==> config.mk <==
export PLATFORM = ihp-sg13g2
export DESIGN_NAME = cursor_ctrl
export DESIGN_NICKNAME = d
export VERILOG_FILES = /design/src/rtl/cursor_ctrl.sv
export SDC_FILE = /design/constraint.sdc
export NUM_CORES = 1
export LEC_CHECK = 0
export BUFFER_PORTS_ARGS = -buffer_cell sg13g2_buf_2
export CAP_MARGIN = 20
export CELL_PAD_IN_SITES_DETAIL_PLACEMENT = 1
export CELL_PAD_IN_SITES_GLOBAL_PLACEMENT = 2
export CORE_UTILIZATION = 44
export CTS_BUF_LIST = sg13g2_buf_8
export DETAILED_ROUTE_END_ITERATION = 12
export PLACE_DENSITY = 0.95
export SKIP_CTS_REPAIR_TIMING = 1
export SYNTH_ARGS = -nofsm -noshare
export SYNTH_HDL_FRONTEND = slang
export SYNTH_SLANG_ARGS = --single-unit
==> constraint.sdc <==
create_clock -name clk_i -period 2.3 [get_ports clk_i]
set_input_delay 0.23 -clock clk_i [delete_from_list [all_inputs] [get_ports clk_i]]
set_output_delay 0.23 -clock clk_i [all_outputs]
set_load 0.01 [all_outputs]
==> src/rtl/cursor_ctrl.sv <==
// Cursor position controller: samples left/right/clear pulses from an input
// stage, updates a wrapping cursor position, then idles DIV cycles before resampling.
module cursor_ctrl #(
    parameter int POS_W    = 4,
    parameter int POS_MAX  = 15,
    parameter int POS_INIT = 8,
    parameter int DIV      = 1000,
    parameter int DIV_W    = 16
) (
    input  logic             clk_i,
    input  logic             rst_i,
    input  logic             start_i,
    input  logic             stop_i,
    input  logic             left_i,
    input  logic             right_i,
    input  logic             clr_i,
    input  logic             d_inp_i,
    output logic             e_inp_o,
    output logic [POS_W-1:0] pos_o,
    output logic             move_o,
    output logic             err_o
);

    typedef enum logic [1:0] {S_IDLE, S_SAMPLE, S_UPDATE, S_WAIT} state_t;

    localparam logic [POS_W-1:0] P_MAX  = POS_W'(POS_MAX);
    localparam logic [POS_W-1:0] P_INIT = POS_W'(POS_INIT);
    localparam logic [DIV_W-1:0] W_LOAD = DIV_W'(DIV - 1);

    state_t           r_state, w_next;
    logic [DIV_W-1:0] r_wcnt;
    logic [1:0]       r_tmo;
    logic             r_left, r_right, r_clr;
    logic [POS_W-1:0] w_new_pos;
    logic             w_tmo_hit;

    // Fourth consecutive SAMPLE cycle without valid data
    assign w_tmo_hit = (r_state == S_SAMPLE) && !d_inp_i && (r_tmo == 2'd3);
    assign e_inp_o   = (r_state == S_SAMPLE);

    always_ff @(posedge clk_i) begin
        if (rst_i) r_state <= S_IDLE;
        else       r_state <= w_next;
    end

    always_comb begin
        w_next = r_state;
        case (r_state)
            S_IDLE:   if (start_i && !stop_i) w_next = S_SAMPLE;
            S_SAMPLE: begin
                if (stop_i)         w_next = S_IDLE;
                else if (d_inp_i)   w_next = S_UPDATE;
                else if (w_tmo_hit) w_next = S_WAIT;
            end
            S_UPDATE: w_next = stop_i ? S_IDLE : S_WAIT;
            S_WAIT: begin
                if (stop_i)              w_next = S_IDLE;
                else if (r_wcnt == '0)   w_next = S_SAMPLE;
            end
            default:  w_next = S_IDLE;
        endcase
    end

    always_comb begin
        w_new_pos = pos_o;
        if (r_clr)
            w_new_pos = P_INIT;
        else if (r_left && !r_right)
            w_new_pos = (pos_o == '0) ? P_MAX : pos_o - POS_W'(1);
        else if (r_right && !r_left)
            w_new_pos = (pos_o == P_MAX) ? '0 : pos_o + POS_W'(1);
    end

    always_ff @(posedge clk_i) begin
        if (rst_i) begin
            pos_o   <= P_INIT;
            move_o  <= 1'b0;
            err_o   <= 1'b0;
            r_wcnt  <= '0;
            r_tmo   <= '0;
            r_left  <= 1'b0;
            r_right <= 1'b0;
            r_clr   <= 1'b0;
        end else begin
            move_o <= 1'b0;

            if (r_state == S_SAMPLE && w_next == S_UPDATE) begin
                r_left  <= left_i;
                r_right <= right_i;
                r_clr   <= clr_i;
            end

            if (r_state == S_SAMPLE && w_next == S_SAMPLE) r_tmo <= r_tmo + 2'd1;
            else                                           r_tmo <= '0;

            if (w_next == S_WAIT && r_state != S_WAIT)
                r_wcnt <= W_LOAD;
            else if (r_state == S_WAIT && r_wcnt != '0)
                r_wcnt <= r_wcnt - DIV_W'(1);

            // A stop during UPDATE skips this, discarding the pending move
            if (r_state == S_UPDATE && w_next == S_WAIT) begin
                pos_o  <= w_new_pos;
                move_o <= (w_new_pos != pos_o);
            end

            if (w_tmo_hit && w_next == S_WAIT) err_o <= 1'b1;
            if (r_state == S_IDLE && w_next == S_SAMPLE) err_o <= 1'b0;
        end
    end

endmodule

==> metrics.yaml <==
p_sw_w: 0.000181
finalSetupTns_ps: 0
grt_first_pass_wirelength_um: 8390
post-place-ws_ps: 1010
diodes: 0
ant_nets: 0
yosys.area.top_type: "dfrbpq_1"
clockPowerShare: 0.382
start_util: 0.469
critPathCaptureType: "flop"
slew_violations: 0
syn_inst: 169
firstDrtPassIters: 4
clk_pin_slew_ps: 30
synthMuxAreaShare: 0.0257
dr_total_vias: 1324
yosys.area_share.simple: 0.298
synth.top_cell.area_share: 0.503
cp.required_ps: 2340
slew_headroom: 0.877
htreeDepth: 3
skew_ps: 3.38
layout_min_cycle_time_ps: 1330
cp_data_arrival_time_ps: 1370
ys_seq_elements: 29
synth_compound_area_frac: 0.100
core_um2: 6020
drt_iter0_drc: 58
ys_types: 31
num_rows: 20
synth_ff_type: "dfrbpq_1"
placed_cell_area_um2: 3150
p_seq_frac: 0.589
cts_root_buf: "buf_8"
fin_crit_sh: 0.577
power.leakage_nw: 159
overflow: 0
drc_errors: 0
dpl.hpwl_um: 3940
avgSynthCellArea_um2: 16.7
ios: 15
status: "finished, final reports clean"
fmax_mhz: 754
setup_slack_ps: 973
drive_gt1_frac: 0.143
cts-buffers-inserted: 9
power_density_nw_per_um2: 346
die-width_um: 115
ys_seq_area_frac: 0.503
yosysMostFrequentCell: "dfrbpq_1"
viasPerCell: 5.94
ys_warn_count: 1
swShare: 0.155
grt_setup_unrepaired: "false"
cts_tree: "done"
path_class: "reg2reg"
routed_wl_um: 5180
path_max_fanout: 8
cp-start-kind: "flop"
grt_max_degree: 9
num_tap_cells: 0
synth.top_cells.by_count: "29 x dfrbpq_1, 22 x a21oi_1, 18 x nor2_1"
fanout_violations: 0
io_buffers: 14
die_h_um: 115
cap_violations: 0
route.metal3.wl_um: 2130
die-area_um2: 13200
clk_latency_ps: 170
cts.path.max_buffers: 2
combPwrFrac: 0.029
hold_slack_ps: 232
dp_cells: 211
setup_violations: 0
grt_pass1_vias: 1373
synth.area.top_cells: "dfrbpq_1 50%, a21oi_1 7.1%, nor2_1 4.6%, xnor2_1 4.6%, nor4_1 3.5%"
synthXorXnorAreaFrac: 0.0463
finish.instance_area_um2: 3380
hold_viol_final: 0
area_delta_synth_final_pct: 19.7
power.internal_w: 0.000986
final_nets: 230
worstMarginPinSlew_ps: 307
synth_comb_area_leader: "simple AND/OR/NAND/NOR gates"
wl_per_cell_um: 23.2
metal2_length_um: 2940
finalNonFillerCells: 223
wl_metal4_um: 113
clock-sinks: 29
grt_antenna_before_repair: 0
grt_use_total: 0.0596
syn-cell-area_um2: 2820
gp_congestion: 0.476
hold_class: "in2reg"
ir_drop_mv: 1.66
[cell usage in the layout, fill, tap and decap left out, types with 4 or more instances in the layout]
cell / n
nand2_1: 11
mux2_1: 4
buf_8: 9
nor2_1: 18
tiehi: 29
xnor2_1: 9
nor4_2: 4
nand3_1: 4
dfrbpq_1: 29
nor4_1: 9
o21ai_1: 4
and2_1: 6
inv_1: 11
nand2b_1: 5
nor3_1: 10
a21oi_1: 22
buf_2: 14
[per-layer routing]
| metal | vias to the layer above | GRT usage | share of wire |
|---|---|---|---|
| Metal3 | 32 | 0.0877 | 0.41 |
| Metal5 | - | 0 | 0 |
| Metal1 | 694 | - | - |
| Metal4 | 0 | 0 | 0.022 |
| Metal2 | 598 | 0.159 | 0.57 |
[path summary, 6_finish.rpt]
path | from | to | slack (ps) | depth (start not counted)
setup / recovery | r_state[1] | r_wcnt[9] | 970 | 5
setup reg to reg | r_state[1] | r_wcnt[9] | 970 | 5
hold / removal | clr_i | r_clr | 230 | 3
hold reg to reg | r_tmo[0] | r_tmo[0] | 290 | 1
[power by group through the flow]
| stage | registers (W) | clock network (W) | logic, W |
|---|---|---|---|
| 3_5_place_dp | 0.000694 | 0 | 0.0000321 |
| 5_1_grt | 0.000688 | 0.000476 | 0.0000376 |
| 4_1_cts | 0.000688 | 0.000456 | 0.0000325 |
| 6_report | 0.000688 | 0.000446 | 0.0000335 |
| 3_3_place_gp | 0.000693 | 0 | 0.0000309 |
| 2_1_floorplan | 0.000693 | 0 | 0.0000213 |
[state kept, by name, summed over array words and instances (netlist names)]
name / cells
r_state: 2
pos_o: 4
r_clr: 1
r_wcnt: 16
move_o: 1
err_o: 1
r_tmo: 2
r_left: 1
r_right: 1
[cell type report]
class                      instances  area [µm²]
inverter                           8        43.5
clock buffer                       9         212
sequential                        29        1420
multi-input combinational        128        1330
tie                               29         210
clock inverter                     3        16.3
fill                             413        2640
timing repair buffer              17         149
[worst max-delay path: stages (launching register included)]
cell,delay (ps)
dfrbpq_1,250
and2_1,180
nand3_1,290
nor4_1,250
xnor2_1,140
a21oi_1,80
[through the flow]
step	util	power, W
2_1_floorplan	-	0.000714
3_3_place_gp	0.523	0.000724
3_5_place_dp	0.523	0.000726
4_1_cts	0.561	0.00118
5_1_grt	0.561	0.00120
6_report	0.561	0.00117
[cells by family after synthesis]
logic type | after synthesis
other | 1
and+or+nand+nor | 85
muxes | 4
DFF | 29
xor gates and xnor gates | 9
buffers and inverters | 11
AOI/OAI and AO/OA | 30
Note: power is estimated with default switching activity, not from simulation.
